`config.mk`:
```
export PLATFORM = asap7
export DESIGN_NAME = alu_issuer_flat
export DESIGN_NICKNAME = d
export VERILOG_FILES = /design/src/rtl/alu_issuer_if.sv /design/src/rtl/alu_issuer.sv /design/src/flat_wrapper.sv
export SDC_FILE = /design/constraint.sdc
export NUM_CORES = 1
export LEC_CHECK = 0
export ABC_CLOCK_PERIOD_IN_PS = 350
export BUFFER_PORTS_ARGS = -buffer_cell BUFx4_ASAP7_75t_R
export CORE_MARGIN = 0.5
export CORE_UTILIZATION = 49
export CORNER = TC
export DETAILED_ROUTE_END_ITERATION = 12
export GPL_TIMING_DRIVEN = 0
export PLACE_DENSITY = 0.7
export SYNTH_ARGS = -nofsm -noshare
export SYNTH_HDL_FRONTEND = slang
export SYNTH_SLANG_ARGS = --single-unit
```
`constraint.sdc`:
```
# times in ps, capacitances in fF
create_clock -name clk -period 350 [get_ports clk]
set_input_delay 17.5 -clock clk [delete_from_list [all_inputs] [get_ports clk]]
set_output_delay 17.5 -clock clk [all_outputs]
set_load 3 [all_outputs]
```
`src/rtl/alu_issuer_if.sv`:
```
// Bundles the command, ALU and response streams of alu_issuer.
// The issuer takes the slave side; the command source, consumer and ALU take the master side.
interface alu_issuer_if #(
   parameter int N = 8
);
   logic         cmd_valid;
   logic         cmd_ready;
   logic [1:0]   cmd_opcode;
   logic [N-1:0] cmd_data1;
   logic [N-1:0] cmd_data2;
   logic         alu_ena;
   logic [1:0]   alu_opcode;
   logic [N-1:0] alu_data1;
   logic [N-1:0] alu_data2;
   logic [N:0]   alu_y;
   logic         rsp_valid;
   logic         rsp_ready;
   logic [N:0]   rsp_y;
   logic [1:0]   rsp_opcode;
   logic         busy;

   modport slave (
      input  cmd_valid, cmd_opcode, cmd_data1, cmd_data2, alu_y, rsp_ready,
      output cmd_ready, alu_ena, alu_opcode, alu_data1, alu_data2,
             rsp_valid, rsp_y, rsp_opcode, busy
   );

   modport master (
      output cmd_valid, cmd_opcode, cmd_data1, cmd_data2, alu_y, rsp_ready,
      input  cmd_ready, alu_ena, alu_opcode, alu_data1, alu_data2,
             rsp_valid, rsp_y, rsp_opcode, busy
   );
endinterface

```
`src/rtl/alu_issuer.sv`:
```
// Buffers ALU commands in a FIFO, issues them one at a time as a single-cycle
// enable pulse, and returns the captured ALU results in command order.
module alu_issuer #(
   parameter int N     = 8,
   parameter int DEPTH = 4
) (
   input logic         clk,
   input logic         rst_n,
   alu_issuer_if.slave bus
);
   localparam int AW = $clog2(DEPTH);
   localparam int EW = N + N + 2;
   localparam logic [AW:0] PTR_INC = {{AW{1'b0}}, 1'b1};

   typedef enum logic [1:0] {
      IDLE    = 2'd0,
      ISSUE   = 2'd1,
      CAPTURE = 2'd2,
      RESP    = 2'd3
   } state_t;

   state_t        state_q, state_d;
   logic [EW-1:0] mem_q [DEPTH];
   logic [AW:0]   wr_ptr_q, wr_ptr_d, rd_ptr_q, rd_ptr_d;
   logic          push_s, pop_s, empty_s, full_d, empty_d;
   logic          cmd_ready_q, alu_ena_q, rsp_valid_q, busy_q;
   logic [1:0]    alu_opcode_q, rsp_opcode_q;
   logic [N-1:0]  alu_data1_q, alu_data2_q;
   logic [N:0]    rsp_y_q;

   // Next-state, FIFO pointer and handshake decode.
   always_comb begin
      empty_s = (wr_ptr_q == rd_ptr_q);
      push_s  = bus.cmd_valid & cmd_ready_q;
      pop_s   = 1'b0;
      state_d = state_q;
      if (!empty_s) begin
         if (state_q == IDLE) begin
            pop_s = 1'b1;
         end else if ((state_q == RESP) && bus.rsp_ready) begin
            pop_s = 1'b1;
         end else begin
            pop_s = 1'b0;
         end
      end else begin
         pop_s = 1'b0;
      end
      case (state_q)
         IDLE:    state_d = pop_s ? ISSUE : IDLE;
         ISSUE:   state_d = CAPTURE;
         CAPTURE: state_d = RESP;
         RESP: begin
            if (bus.rsp_ready) begin
               state_d = pop_s ? ISSUE : IDLE;
            end else begin
               state_d = RESP;
            end
         end
         default: state_d = IDLE;
      endcase
      wr_ptr_d = push_s ? (wr_ptr_q + PTR_INC) : wr_ptr_q;
      rd_ptr_d = pop_s  ? (rd_ptr_q + PTR_INC) : rd_ptr_q;
      full_d   = (wr_ptr_d[AW] != rd_ptr_d[AW]) && (wr_ptr_d[AW-1:0] == rd_ptr_d[AW-1:0]);
      empty_d  = (wr_ptr_d == rd_ptr_d);
   end

   // FSM, FIFO storage and all registered outputs.
   always_ff @(posedge clk or negedge rst_n) begin
      if (!rst_n) begin
         state_q      <= IDLE;
         wr_ptr_q     <= '0;
         rd_ptr_q     <= '0;
         for (int i = 0; i < DEPTH; i++) mem_q[i] <= '0;
         cmd_ready_q  <= 1'b0;
         alu_ena_q    <= 1'b0;
         alu_opcode_q <= 2'b00;
         alu_data1_q  <= '0;
         alu_data2_q  <= '0;
         rsp_valid_q  <= 1'b0;
         rsp_y_q      <= '0;
         rsp_opcode_q <= 2'b00;
         busy_q       <= 1'b0;
      end else begin
         state_q     <= state_d;
         wr_ptr_q    <= wr_ptr_d;
         rd_ptr_q    <= rd_ptr_d;
         cmd_ready_q <= !full_d;
         alu_ena_q   <= (state_d == ISSUE);
         busy_q      <= (state_d != IDLE) || !empty_d;
         if (push_s) begin
            mem_q[wr_ptr_q[AW-1:0]] <= {bus.cmd_opcode, bus.cmd_data1, bus.cmd_data2};
         end
         if (pop_s) begin
            {alu_opcode_q, alu_data1_q, alu_data2_q} <= mem_q[rd_ptr_q[AW-1:0]];
         end
         // alu_opcode_q still holds the issued opcode here; the next pop comes later.
         if (state_q == CAPTURE) begin
            rsp_y_q      <= bus.alu_y;
            rsp_opcode_q <= alu_opcode_q;
            rsp_valid_q  <= 1'b1;
         end else if ((state_q == RESP) && bus.rsp_ready) begin
            rsp_valid_q  <= 1'b0;
         end
      end
   end

   assign bus.cmd_ready  = cmd_ready_q;
   assign bus.alu_ena    = alu_ena_q;
   assign bus.alu_opcode = alu_opcode_q;
   assign bus.alu_data1  = alu_data1_q;
   assign bus.alu_data2  = alu_data2_q;
   assign bus.rsp_valid  = rsp_valid_q;
   assign bus.rsp_y      = rsp_y_q;
   assign bus.rsp_opcode = rsp_opcode_q;
   assign bus.busy       = busy_q;
endmodule

```
`src/flat_wrapper.sv`:
```
// flat-port wrapper written by rule: the top's interface ports become plain ports
module alu_issuer_flat 
#(
   parameter int N     = 8,
   parameter int DEPTH = 4
)
  (clk, rst_n, bus_cmd_valid, bus_cmd_opcode, bus_cmd_data1, bus_cmd_data2, bus_alu_y, bus_rsp_ready, bus_cmd_ready, bus_alu_ena, bus_alu_opcode, bus_alu_data1, bus_alu_data2, bus_rsp_valid, bus_rsp_y, bus_rsp_opcode, bus_busy);
  alu_issuer_if #(.N(N)) bus_i ();
  input logic clk;
  input logic rst_n;
  input wire logic [$bits(bus_i.cmd_valid)-1:0] bus_cmd_valid;
  input wire logic [$bits(bus_i.cmd_opcode)-1:0] bus_cmd_opcode;
  input wire logic [$bits(bus_i.cmd_data1)-1:0] bus_cmd_data1;
  input wire logic [$bits(bus_i.cmd_data2)-1:0] bus_cmd_data2;
  input wire logic [$bits(bus_i.alu_y)-1:0] bus_alu_y;
  input wire logic [$bits(bus_i.rsp_ready)-1:0] bus_rsp_ready;
  output wire logic [$bits(bus_i.cmd_ready)-1:0] bus_cmd_ready;
  output wire logic [$bits(bus_i.alu_ena)-1:0] bus_alu_ena;
  output wire logic [$bits(bus_i.alu_opcode)-1:0] bus_alu_opcode;
  output wire logic [$bits(bus_i.alu_data1)-1:0] bus_alu_data1;
  output wire logic [$bits(bus_i.alu_data2)-1:0] bus_alu_data2;
  output wire logic [$bits(bus_i.rsp_valid)-1:0] bus_rsp_valid;
  output wire logic [$bits(bus_i.rsp_y)-1:0] bus_rsp_y;
  output wire logic [$bits(bus_i.rsp_opcode)-1:0] bus_rsp_opcode;
  output wire logic [$bits(bus_i.busy)-1:0] bus_busy;
  assign bus_i.cmd_valid = bus_cmd_valid;
  assign bus_i.cmd_opcode = bus_cmd_opcode;
  assign bus_i.cmd_data1 = bus_cmd_data1;
  assign bus_i.cmd_data2 = bus_cmd_data2;
  assign bus_i.alu_y = bus_alu_y;
  assign bus_i.rsp_ready = bus_rsp_ready;
  assign bus_cmd_ready = bus_i.cmd_ready;
  assign bus_alu_ena = bus_i.alu_ena;
  assign bus_alu_opcode = bus_i.alu_opcode;
  assign bus_alu_data1 = bus_i.alu_data1;
  assign bus_alu_data2 = bus_i.alu_data2;
  assign bus_rsp_valid = bus_i.rsp_valid;
  assign bus_rsp_y = bus_i.rsp_y;
  assign bus_rsp_opcode = bus_i.rsp_opcode;
  assign bus_busy = bus_i.busy;
  alu_issuer #(.N(N), .DEPTH(DEPTH)) u_core (.clk(clk), .rst_n(rst_n), .bus(bus_i));
endmodule
```
## Word level (Yosys, flattened, before mapping)

Index checks and enable logic that the tools add are counted.
Widths: inputs -> output; s select.

| word-level totals | value |
|---|---|
| register bits | 113 |
| input bits | 31 |
| output and inout bits | 33 |

| cells by class | value |
|---|---|
| add/sub/neg operators | 2 |
| order comparisons | 3 |
| equality and inequality tests | 8 |
| muxes and demuxes | 16 |
| bitwise logic cells | 3 |
| reduce and logical (&&, ||, !) cells | 9 |

Operators by type and width:

| kind | number |
|---|---|
| $bwmux 72 | 1 |
| $mux 18 | 3 |
| $bmux 18 s2 | 1 |
| $demux 18 s2 | 1 |
| $pmux 2 s4 | 1 |
| $add 3x1->3 const B | 2 |
| $eq 3x3->1 | 2 |
| $ge 3x3->1 const B | 2 |
| $mux 1 | 6 |
| $mux 3 | 2 |
| $not 2->3 | 2 |
| $eq 2x1->1 const B | 2 |
| $eq 2x2->1 const B | 2 |
| $reduce_bool 2->1 | 2 |
| $logic_and 1x1->1 | 3 |
| $lt 3x1->1 const B | 1 |
| $eq 2x2->1 | 1 |
| $logic_not 1->1 | 2 |
| $logic_not 2->1 | 1 |
| $mux 2 | 1 |
| $and 1x1->1 | 1 |
| $logic_or 1x1->1 | 1 |
| $ne 1x1->1 | 1 |

## Longest topological paths before layout

Gate-level depths: netlist of the first run.

| logic depth | value |
|---|---|
| depth in word-level cells | 10 |
| depth in mapped cells | 7 |
| depth with buffers taken out | 6 |

## Least setup slack after synthesis of the first run

No wires, ideal clock.

| path | value |
|---|---|
| kind | reg-to-reg |
| start | reg u_core.wr_ptr_q[0] |
| end | reg u_core.mem_q[41] in the netlist's numbering |
| arrival time | 249.3 ps |
| data required time | 331.1 ps |
| slack | 81.8 ps |
| stages on the path, launching flop included | 7 |
| buffers on the path | 1 |
| cell sequence | DFFASRHQNx1 INVx1 AND3x1 NAND2x1 BUFx2 NAND2x1 OA21x2 |

| on the way | value |
|---|---|
| cells in the longest elaborated chain, start to end | 6 |
| elaborated cells on any way between the ends | 7 |
| those cells by class | order compare: 2; mux: 3; bitwise: 1; reduce/logical: 1 |

RTL lines:

| item | RTL line | text |
|---|---|---|
| start, declared | alu_issuer.sv:24 | `logic [AW:0] wr_ptr_q, wr_ptr_d, rd_ptr_q, rd_ptr_d;` |
| start signal, assigned | alu_issuer.sv:85 | `wr_ptr_q <= wr_ptr_d;` |
| $not 2->3 (implied by the code) * | alu_issuer.sv:91 | `mem_q[wr_ptr_q[AW-1:0]] <= {bus.cmd_opcode, bus.cmd_data1, bus.cmd_data2};` |
| $ge 3x3->1 (implied by the code) or $lt 3x1->1 (tied branches) | alu_issuer.sv:91 |  |
| $logic_and 1x1->1 (implied by the code) | alu_issuer.sv:91 |  |
| $mux 18 (implied by the code) | alu_issuer.sv:91 |  |
| $demux 18 s2 * | alu_issuer.sv:91 |  |
| $bwmux 72 * | alu_issuer.sv:91 |  |
| end signal, assigned by index | alu_issuer.sv:91 |  |
| end, declared | alu_issuer.sv:23 | `logic [EW-1:0] mem_q [DEPTH];` |

Mark *: on every way between the ends. The rest lies on a longest branch, timed or not.
A chain may end at the register's enable or synchronous reset.

## Worst setup path after layout of the first run

| path | value |
|---|---|
| start | reg u_core.wr_ptr_q[0] |
| end | reg u_core.mem_q[49] in the netlist's numbering |

The elaborated chain is that of the path after synthesis.

==> results.yml, run 1 <==
status:
  status: "finished with violations"
  violations: "negative hold slack, max-slew violations"
power_and_ir_drop:
  seqPwrFrac_pct: 33.4
  powerDensity_nw_per_um2: 22500
  p_leak_nw: 72.5
  swShare_pct: 34.3
  p_sw_mw: 0.811
  p_int_mw: 1.55
  peakVddDrop_v: 0.00561
  power_frac_comb_pct: 47.5
  p_total_mw: 2.36
  clkPwrFrac_pct: 19.1
sta:
  min_period_over_period_pct: 88.1
  clock_skew_ps: 5.44
  relSlewSlack_pct: -1.98
  finalMaxSlewViolations: 20
  rsz0062_at_grt: "no"
  period_needed_ps: 308
  tightest_slew_ps: 326
  hold_violations: 10
  setup_viol: 0
  whs_ps: -10.0
  fmaxAchievable_ghz: 3.24
  fin_setup_tns_ps: 0
cts:
  htreeDepth: 4
  clock-root-buffer: "BUFx4"
  cts_sinks: 113
  clockBufferDepth: 2
  clkSlewWorstSetupHoldPaths_ps: 14
  tritoncts: "built"
  insertion_delay_ps: 83
  cts_resized: 0
  cts_made_buffers: 17
grt:
  gr-total-overflow: 0
  grt_pass1_wl_um: 2680
  grt_usage_pct: 11.3
  grt_max_degree: 114
  grt_pass1_vias: 5465
die:
  dieArea_um2: 188
  die_x_um: 13.7
  initial_utilization_pct: 50.5
  io_pins: 64
  rows: 46
  fp.dieH_um: 13.7
  core_area_um2: 157
logic_synthesis:
  synthTopCellsByArea: "DFFASRHQNx1 (54%), NAND2x1 (8.7%), OA21x2 (7.7%)"
  ys.flop_type: "DFFASRHQNx1"
  synth.distinct_cells: 23
  yosysMostFrequentCell: "DFFASRHQNx1"
  synth-seq-cells: 113
  synth_common_cells: "DFFASRHQNx1 (113), NAND2x1 (79), INVx1 (76), OA21x2 (60), AO21x1 (44)"
  synth_top_area_share_pct: 54.0
  async_flop_share_pct: 100
  yosysSeqAreaShare_pct: 54.0
  synthCells: 539
  syn_area_um2: 79.3
  synth_top_area_cell: "DFFASRHQNx1"
  avgSynthCellArea_um2: 0.147
  yosysWarnings: 1
layout:
  antenna_cells: 0
  drive_above_1_share_pct: 39.7
  final_nets: 849
  fillers: 828
  area_delta_synth_final_pct: 32.3
routing:
  routedWlPerCell_um: 1.81
  via_count: 5778
  drc: 0
  drt_first_iter_violations: 155
  dr.pass1.iters: 3
  wl_um: 1680
  viasPerCell: 6.26
  final_antenna_net_count: 0
critical_path:
  arrival_ps: 372
  r2r_slack_ps: 42
  r2r-start: "u_core.wr_ptr_q[0]"
  worstPathMaxFanout: 10
  r2r_cells: 6
  worstReg2RegEnd: "u_core.mem_q[49]"
  cp.required_ps: 414
  cp-end-kind: "flop"
  cp-start-kind: "flop"
  crit_type: "flop to flop"
place:
  io_buffers: 63
  place_congestion: 0.575
  place_hpwl_um: 1070
job:
  max-cap-violations: 0
min_path:
  hold_path_class: "input port to asynchronous set/reset pin"
==> through the flow <==
step	hold WS, ps	utilization [%]	std cells	cell area (µm²)	setup WS, ps
2_1_floorplan	-3.66	-	651	84.2	81.8
3_3_place_gp	50.5	59.5	806	93.3	52.2
3_5_place_dp	50.3	59.5	806	93.3	49.9
4_1_cts	0.131	66.2	910	104	44.9
5_1_grt	0.0797	66.9	923	105	31.3
6_report	-10.0	66.9	923	105	41.5
==> repair_timing <==
item | 4_1_cts | 5_1_grt
hold endpoints to repair | 134 | 37
hold buffers | 72 | 13
setup buffers | 0 | 0
==> area by class of cell <==
cell class	instances	area (µm²)	share of cell area (%)
Sequential cell	113	42.8	40.8
Clock buffer	26	4.93	4.70
Buffer	32	2.42	2.31
Clock inverter	6	0.481	0.459
Tie cell	113	4.94	4.71
Inverter	78	3.44	3.28
Tap cell	92	2.68	2.56
Multi-Input combinational cell	315	30.6	29.1
Timing Repair Buffer	148	12.6	12.0
==> power groups by stage <==
stage               clock network (mW)  logic [mW]  registers, mW
floorplan                            0       0.871          0.783
global placement                     0        1.07          0.794
detailed placement                   0        1.08          0.796
CTS                              0.455        1.12          0.789
global route                     0.469        1.17          0.799
finish                           0.452        1.12          0.789
==> sequential cells by signal (all words and copies together), names as in the netlist <==
name,count
u_core.bus.busy,1
u_core.bus.alu_ena,1
u_core.bus.rsp_valid,1
u_core.mem_q,72
u_core.bus.alu_data1,8
u_core.bus.cmd_ready,1
u_core.rd_ptr_q,3
u_core.state_q,2
u_core.wr_ptr_q,3
u_core.bus.alu_data2,8
u_core.bus.rsp_opcode,2
u_core.bus.rsp_y,9
u_core.bus.alu_opcode,2
==> layout by cell type (no fill, tap or decap), drive strengths merged, types with 2 or more instances in the layout <==
| cell type | netlist | layout |
|---|---|---|
| AND2 | 8 | 8 |
| XNOR2 | 8 | 8 |
| OA211 | 36 | 36 |
| NAND2 | 79 | 79 |
| OR3 | 26 | 26 |
| OA21 | 60 | 60 |
| DFFASRHQN | 113 | 113 |
| NOR2 | 39 | 39 |
| AND3 | 3 | 3 |
| AND4 | 3 | 3 |
| INV | 78 | 84 |
| BUF | 32 | 206 |
| TIEHI | 1 | 113 |
| XOR2 | 4 | 4 |
| AO21 | 44 | 44 |
| OR4 | 2 | 2 |
==> cells by family (layout without fill, tap and decap cells) <==
logic type | count (synthesis) | in the layout | synth area share, %
AOI/OAI and AO/OA | 142 | 142 | 18.2
xor gates and xnor gates | 12 | 12 | 2.45
buffers and inverters | 110 | 290 | 7.39
DFF | 113 | 113 | 54.0
other | 1 | 113 | 0.0552
and+or+nand+nor | 161 | 161 | 17.9
==> per-layer routing <==
metal	wire length, µm	part of all wire [%]	global-route usage, %	vias up
M5	31	1.9	2.85	0
M7	0	0	0	-
M2	639	38	26.0	3228
M1	-	-	-	2178
M3	842	50	22.8	324
M6	0	0	0	0
M4	162	9.7	3.46	48
==> how the worst max path moves through the flow <==
stage / startpoint / to / slack [ps] / cells after the start
2_1_floorplan: u_core.wr_ptr_q[0] / u_core.mem_q[41] / 82 / 6
6_report: u_core.wr_ptr_q[0] / u_core.mem_q[49] / 42 / 6
5_1_grt: u_core.wr_ptr_q[0] / u_core.mem_q[46] / 31 / 6
3_5_place_dp: u_core.wr_ptr_q[0] / u_core.mem_q[46] / 50 / 6
4_1_cts: u_core.wr_ptr_q[0] / u_core.mem_q[46] / 45 / 6
3_3_place_gp: u_core.rd_ptr_q[0] / u_core.bus.alu_data2[3] / 52 / 6
==> worst max-delay path: stages (launching register included) <==
cell	delay, ps
DFFASRHQNx1	68
INVx1	30
AND3x1	42
NAND2x1	41
BUFx2	57
NAND2x1	20
OA21x2	24
(Power assumes the default switching activity.)
==> run 2, diff against run 1 <==
--- a/config.mk
+++ b/config.mk
@@ -6,7 +6,7 @@
 export NUM_CORES = 1
 export LEC_CHECK = 0
 export ABC_CLOCK_PERIOD_IN_PS = 350
-export BUFFER_PORTS_ARGS = -buffer_cell BUFx4_ASAP7_75t_R
+export BUFFER_PORTS_ARGS = -buffer_cell BUFx2_ASAP7_75t_R
 export CORE_MARGIN = 0.5
 export CORE_UTILIZATION = 49
 export CORNER = TC
==> run 2 against run 1 <==
The flow now finishes without violations. Utilization is 0.24 points higher. Clock power is 4% lower. Cell area is 0.36% higher. Global-route usage is 0.26 points higher. Worst setup slack worse by 0.28 ps. Wire length is 1.9% higher. Critical path depth stayed put. Clock-buffer cell count is 3 higher. Sequential power hardly changed. Non-clock buffer count is 24 higher. Critical endpoint unchanged. Largest cell class unchanged.
==> results.yml, run 2 (same netlist as run 1, synthesis figures left out) <==
layout:
  fillers: 815
  top_register: "u_core.mem_q"
  final_cell_mix: "BUFx2 (205), DFFASRHQNx1 (113), TIEHIx1 (113)"
  drive_above_1_share_pct: 41.3
  mostFrequentLayoutCell: "BUFx2"
  antenna_cells: 0
  area_delta_synth_final_pct: 32.8
  largest_register_ffs: 72
  stdcell_area_um2: 105
  final_nets: 873
grt:
  gr-total-overflow: 0
  grt_usage_pct: 11.5
  grt_pass1_wl_um: 2750
  grt_max_degree: 46
  grt_pass1_vias: 5630
cts:
  cts_sinks: 113
  cts_made_buffers: 17
  clkSlewWorstSetupHoldPaths_ps: 13
  clockBufferDepth: 2
  tritoncts: "built"
  clock-root-buffer: "BUFx4"
  insertion_delay_ps: 82
  cts_resized: 0
  post-cts-setup-buffers: 0
  htreeDepth: 4
routing:
  wl_m2_um: 623
  wl_m4_um: 190
  routedWlPerCell_um: 1.80
  dr.pass1.iters: 6
  drt_first_iter_violations: 119
  viasPerCell: 6.29
  drc: 0
  wl_um: 1710
  dr_wl_m3_um: 867
  final_antenna_net_count: 0
  via_count: 5951
place:
  io_buffers: 63
  place_hpwl_um: 1110
  placed_cell_area_um2: 92.4
  place_congestion: 0.555
critical_path:
  cpMaxStageDelayCell: "DFFASRHQNx1"
  worstPathMaxFanout: 10
  cpMostUsedCell: "NAND2x1"
  cp_num_buf_inv: 2
  cp-start-kind: "flop"
  startpoint: "u_core.wr_ptr_q[0]"
  cp.required_ps: 412
  cp-end-kind: "flop"
  r2r-start: "u_core.wr_ptr_q[0]"
  max_stage_delay_ps: 66
  worstPathCellList: "INVx1 -> AND3x1 -> NAND2x1 -> BUFx2 -> NAND2x1 -> OA21x2"
  r2r_cells: 6
  arrival_ps: 371
  crit_type: "flop to flop"
  critPathTopFamily: "simple AND/OR/NAND/NOR gates"
  cp.depth: 6
die:
  core_area_um2: 157
  dieArea_um2: 188
  fp.dieH_um: 13.7
  rows: 46
  io_pins: 64
  initial_utilization_pct: 50.5
  die_x_um: 13.7
sta:
  fin_setup_tns_ps: 0
  clock_skew_ps: 4.55
  fmaxAchievable_ghz: 3.24
  setup_viol: 0
  period_needed_ps: 309
  min_period_over_period_pct: 88.2
  tightest_slew_ps: 108
  relSlewSlack_pct: 66.4
  finalMaxSlewViolations: 0
  hold_violations: 0
  rsz0062_at_grt: "no"
  whs_ps: 3.99
power_and_ir_drop:
  power_frac_comb_pct: 48.0
  swShare_pct: 34.5
  seqPwrFrac_pct: 33.6
  p_leak_nw: 71.6
  peakVddDrop_v: 0.00681
  p_sw_mw: 0.811
  p_int_mw: 1.54
  clkPwrFrac_pct: 18.5
  powerDensity_nw_per_um2: 22300
min_path:
  hold_path_class: "input port to flop"
  holdPathStages: 4
  min_from: "bus_cmd_valid"
job:
  max-cap-violations: 0
status:
  status: "complete, no violations"
-- run 2: cell count changes in the layout (fill, tap and decap cells not counted) --
cell | before | now
BUFx2 | 116 | 205
BUFx4 | 64 | 1
BUFx8 | 5 | 2
BUFx24 | 0 | 2
INVx3 | 3 | 1
INVx4 | 3 | 1
BUFx10 | 19 | 20
BUFx3 | 1 | 2
-- run 2: per-stage QoR --
| stage | utilization (%) | cells | setup WS [ps] | power, mW |
|---|---|---|---|---|
| 2_1_floorplan | - | 651 | 81.8 | 1.65 |
| 3_3_place_gp | 58.3 | 806 | 53.5 | 1.83 |
| 3_5_place_dp | 58.9 | 808 | 50.3 | 1.84 |
| 4_1_cts | 67.1 | 946 | 46.0 | 2.35 |
| 5_1_grt | 67.1 | 946 | 34.6 | 2.43 |
| 6_report | 67.1 | 946 | 41.3 | 2.35 |
-- run 2: layout make-up --
class                      instances  area (µm²)  area share, %
multi-input combinational        315        30.6           29.0
clock buffer                      29        4.97           4.72
timing repair buffer             172        13.3           12.6
buffer                            32        2.42           2.30
tie                              113        4.94           4.69
tap                               92        2.68           2.55
inverter                          78        3.44           3.27
clock inverter                     2       0.160          0.152
sequential                       113        42.8           40.7
-- run 2: final timing paths --
path	slack (ps)	end
setup / recovery	41	u_core.mem_q[49]
hold / removal	4	u_core.wr_ptr_q[0]
setup reg to reg	41	u_core.mem_q[49]
hold reg to reg	70	u_core.bus.rsp_valid
max in group asynchronous	290	u_core.bus.busy
min in group asynchronous	5	u_core.mem_q[39]
-- run 2: tightest hold or removal path, delay by kind of cell --
family,cells,cell delay (ps)
xor gates and xnor gates,1,33
buffers and inverters,2,33
and+or+nand+nor,1,13
-- run 2: power by group through the flow --
stage / clock network [mW] / registers (mW) / logic [mW]
finish: 0.434 / 0.790 / 1.13
global route: 0.450 / 0.800 / 1.18
detailed placement: 0 / 0.796 / 1.05
global placement: 0 / 0.794 / 1.03
floorplan: 0 / 0.783 / 0.871
CTS: 0.438 / 0.790 / 1.12
-- run 2: timing repair --
action	4_1_cts	5_1_grt
hold buffers	107	0
hold endpoints to repair	163	0
endpoints found under the setup margin	0	0
-- run 2: metal layers --
layer / track usage [%] / part of all wire (%) / up-vias
M7: 0 / 0 / -
M6: 0 / 0 / 0
M5: 2.28 / 1.5 / 2
M4: 3.56 / 11 / 43
M3: 24.1 / 51 / 400
M2: 26.4 / 36 / 3281
M1: - / - / 2225
==> run 3, diff against run 2 <==
--- a/config.mk
+++ b/config.mk
@@ -5,14 +5,17 @@
 export SDC_FILE = /design/constraint.sdc
 export NUM_CORES = 1
 export LEC_CHECK = 0
-export ABC_CLOCK_PERIOD_IN_PS = 350
+export ABC_CLOCK_PERIOD_IN_PS = 270
 export BUFFER_PORTS_ARGS = -buffer_cell BUFx2_ASAP7_75t_R
+export CELL_PAD_IN_SITES_DETAIL_PLACEMENT = 0
+export CELL_PAD_IN_SITES_GLOBAL_PLACEMENT = 1
 export CORE_MARGIN = 0.5
-export CORE_UTILIZATION = 49
+export CORE_UTILIZATION = 43
 export CORNER = TC
 export DETAILED_ROUTE_END_ITERATION = 12
 export GPL_TIMING_DRIVEN = 0
-export PLACE_DENSITY = 0.7
+export PLACE_DENSITY_LB_ADDON = 0.1
+export SKIP_CTS_REPAIR_TIMING = 1
 export SYNTH_ARGS = -nofsm -noshare
 export SYNTH_HDL_FRONTEND = slang
 export SYNTH_SLANG_ARGS = --single-unit
==> constraint.sdc (replaced) <==
# times in ps, capacitances in fF
create_clock -name clk -period 270 [get_ports clk]
set_input_delay 13.5 -clock clk [delete_from_list [all_inputs] [get_ports clk]]
set_output_delay 13.5 -clock clk [all_outputs]
set_load 3 [all_outputs]
==> run 3 against run 2 <==
The run now ends with negative setup slack unresolved. Total power increased by 31%. Die area is 13% higher. Sequential share of layout area fell by 0.56 points. Utilization decreased by 8.5 points. Cell area increased by 1.4%. Global-route usage decreased by 1.2 points. Sequential cell count stayed put. Via count increased by 0.64%. Largest power group unchanged.
==> results.yml, run 3 (same netlist as run 1, synthesis figures left out) <==
critical_path:
  r2r-start: "u_core.wr_ptr_q[1]"
  worstPathMaxFanout: 10
  worstReg2RegEnd: "u_core.bus.alu_data2[5]"
  cpMaxStageDelayCell: "DFFASRHQNx1"
  cp-end-kind: "flop"
  crit_type: "flop to flop"
  cp-start-kind: "flop"
  r2r_slack_ps: -10
  arrival_ps: 343
  worstPathCellList: "BUFx6f -> XOR2x2 -> OR3x2 -> OAI21x1 -> BUFx3 -> OR3x1 -> OA21x2"
  max_stage_delay_ps: 60
  r2r_cells: 7
  cp.required_ps: 333
power_and_ir_drop:
  clkPwrFrac_pct: 19.1
  swShare_pct: 34.6
  powerDensity_nw_per_um2: 28900
  p_sw_mw: 1.07
  peakVddDrop_v: 0.00750
  p_total_mw: 3.08
  p_leak_nw: 74.4
  seqPwrFrac_pct: 33.0
  power_frac_comb_pct: 47.9
  p_int_mw: 2.01
place:
  place_hpwl_um: 1140
  place_congestion: 0.542
  placedCellCount: 817
  io_buffers: 63
  dp_slack_ps: -32.8
routing:
  drc: 0
  via_count: 5989
  final_antenna_net_count: 0
  wl_um: 1770
  drt_first_iter_violations: 106
  viasPerCell: 6.26
  routedWlPerCell_um: 1.85
  dr.pass1.iters: 2
layout:
  final_cell_mix: "BUFx2 (184), DFFASRHQNx1 (113), TIEHIx1 (113)"
  top_register: "u_core.mem_q"
  antenna_cells: 0
  fillers: 1010
  final-instance-count-excl-fill: 957
  mostFrequentLayoutCell: "BUFx2"
  drive_above_1_share_pct: 42.4
  final_nets: 876
  largest_register_ffs: 72
  area_delta_synth_final_pct: 34.6
sta:
  tightest_slew_ps: 113
  clock_skew_ps: 4.69
  rsz0062_at_grt: "yes"
  setup_viol: 16
  fmaxAchievable_ghz: 3.57
  finalMaxSlewViolations: 0
  setup_slack_ps: -10.3
  fin_setup_tns_ps: -85.2
  min_period_over_period_pct: 104
  period_needed_ps: 280
  hold_violations: 0
  relSlewSlack_pct: 64.6
die:
  dieArea_um2: 213
  fp.dieH_um: 14.6
  die_x_um: 14.6
  initial_utilization_pct: 43.5
  core_area_um2: 182
  rows: 50
  io_pins: 64
cts:
  insertion_delay_ps: 83
  clkSlewWorstSetupHoldPaths_ps: 14
  cts_sinks: 113
  htreeDepth: 4
  clock-root-buffer: "BUFx4"
  cts_made_buffers: 17
  tritoncts: "built"
  clockBufferDepth: 2
grt:
  grt_usage_pct: 10.3
  gr-total-overflow: 0
  grt_max_degree: 34
  grt_pass1_wl_um: 2660
  grt_pass1_vias: 5099
job:
  max-cap-violations: 0
status:
  violations: "negative setup slack"
  status: "finished with violations"
min_path:
  hold_path_class: "input port to flop"
  holdPathStages: 5
  min_from: "bus_alu_y[8]"
  min_to: "u_core.bus.rsp_y[8]"
==> run 3: cell count changes in the layout (fill, tap and decap cells not counted), moves of 2 or more <==
cell     delta
BUFx2      -21
BUFx3      +10
BUFx6f      +5
BUFx16f     +3
INVx3       +3
AND4x1      -2
AND4x2      +2
BUFx24      -2
BUFx4f      +2
INVx1       -2
INVx2       +2
==> run 3: power groups by stage <==
stage	clock (mW)	combinational, mW	sequential, mW
after global placement	0	1.35	1.03
after floorplan	0	1.13	1.01
after detailed placement	0	1.36	1.03
after CTS	0.596	1.37	1.02
after global routing	0.615	1.54	1.03
final	0.590	1.48	1.02
==> run 3: how the worst max path moves through the flow <==
stage,start,endpoint,cells past startpoint
2_1_floorplan,u_core.wr_ptr_q[0],u_core.mem_q[41],6
3_3_place_gp,u_core.wr_ptr_q[0],u_core.mem_q[47],6
3_5_place_dp,u_core.wr_ptr_q[0],u_core.mem_q[47],6
4_1_cts,u_core.wr_ptr_q[0],u_core.mem_q[46],6
5_1_grt,u_core.wr_ptr_q[1],u_core.bus.alu_data2[5],7
6_report,u_core.wr_ptr_q[1],u_core.bus.alu_data2[5],7
==> run 3: critical path: cells and delay by family, from the launching register on <==
| family | cells | cell delay, ps |
|---|---|---|
| buf+inv | 2 | 67 |
| flops | 1 | 60 |
| simple gates | 2 | 59 |
| compound gates | 2 | 44 |
| xor+xnor | 1 | 27 |
==> run 3: area by class of cell <==
cell class / instances / area, µm² / area share (%)
clock buffers: 25 / 4.91 / 4.60
flip-flops and latches: 113 / 42.8 / 40.1
well taps: 100 / 2.92 / 2.73
tie cells: 113 / 4.94 / 4.63
clock inverters: 6 / 0.467 / 0.437
multi-input cells: 315 / 30.7 / 28.7
inverters: 78 / 3.47 / 3.25
repair buffers: 175 / 13.7 / 12.8
plain buffers: 32 / 2.84 / 2.66
==> run 3: layer usage <==
layer / wire, µm / vias up / GRT usage [%]
M2: 706 / 3385 / 24.9
M4: 143 / 45 / 2.38
M7: 0 / - / 0
M5: 32 / 0 / 2.82
M6: 0 / 0 / 0
M3: 890 / 327 / 20.6
M1: - / 2232 / -
==> run 3: per-stage QoR <==
step                hold slack (ps)  util (%)  area, µm²
finish                         4.54      58.6        107
detailed placement             25.0      50.9       92.7
global route                  0.188      58.6        107
CTS                           -62.8      53.8       98.1
floorplan                     -7.66         -       84.2
global placement               38.2      50.3       91.7
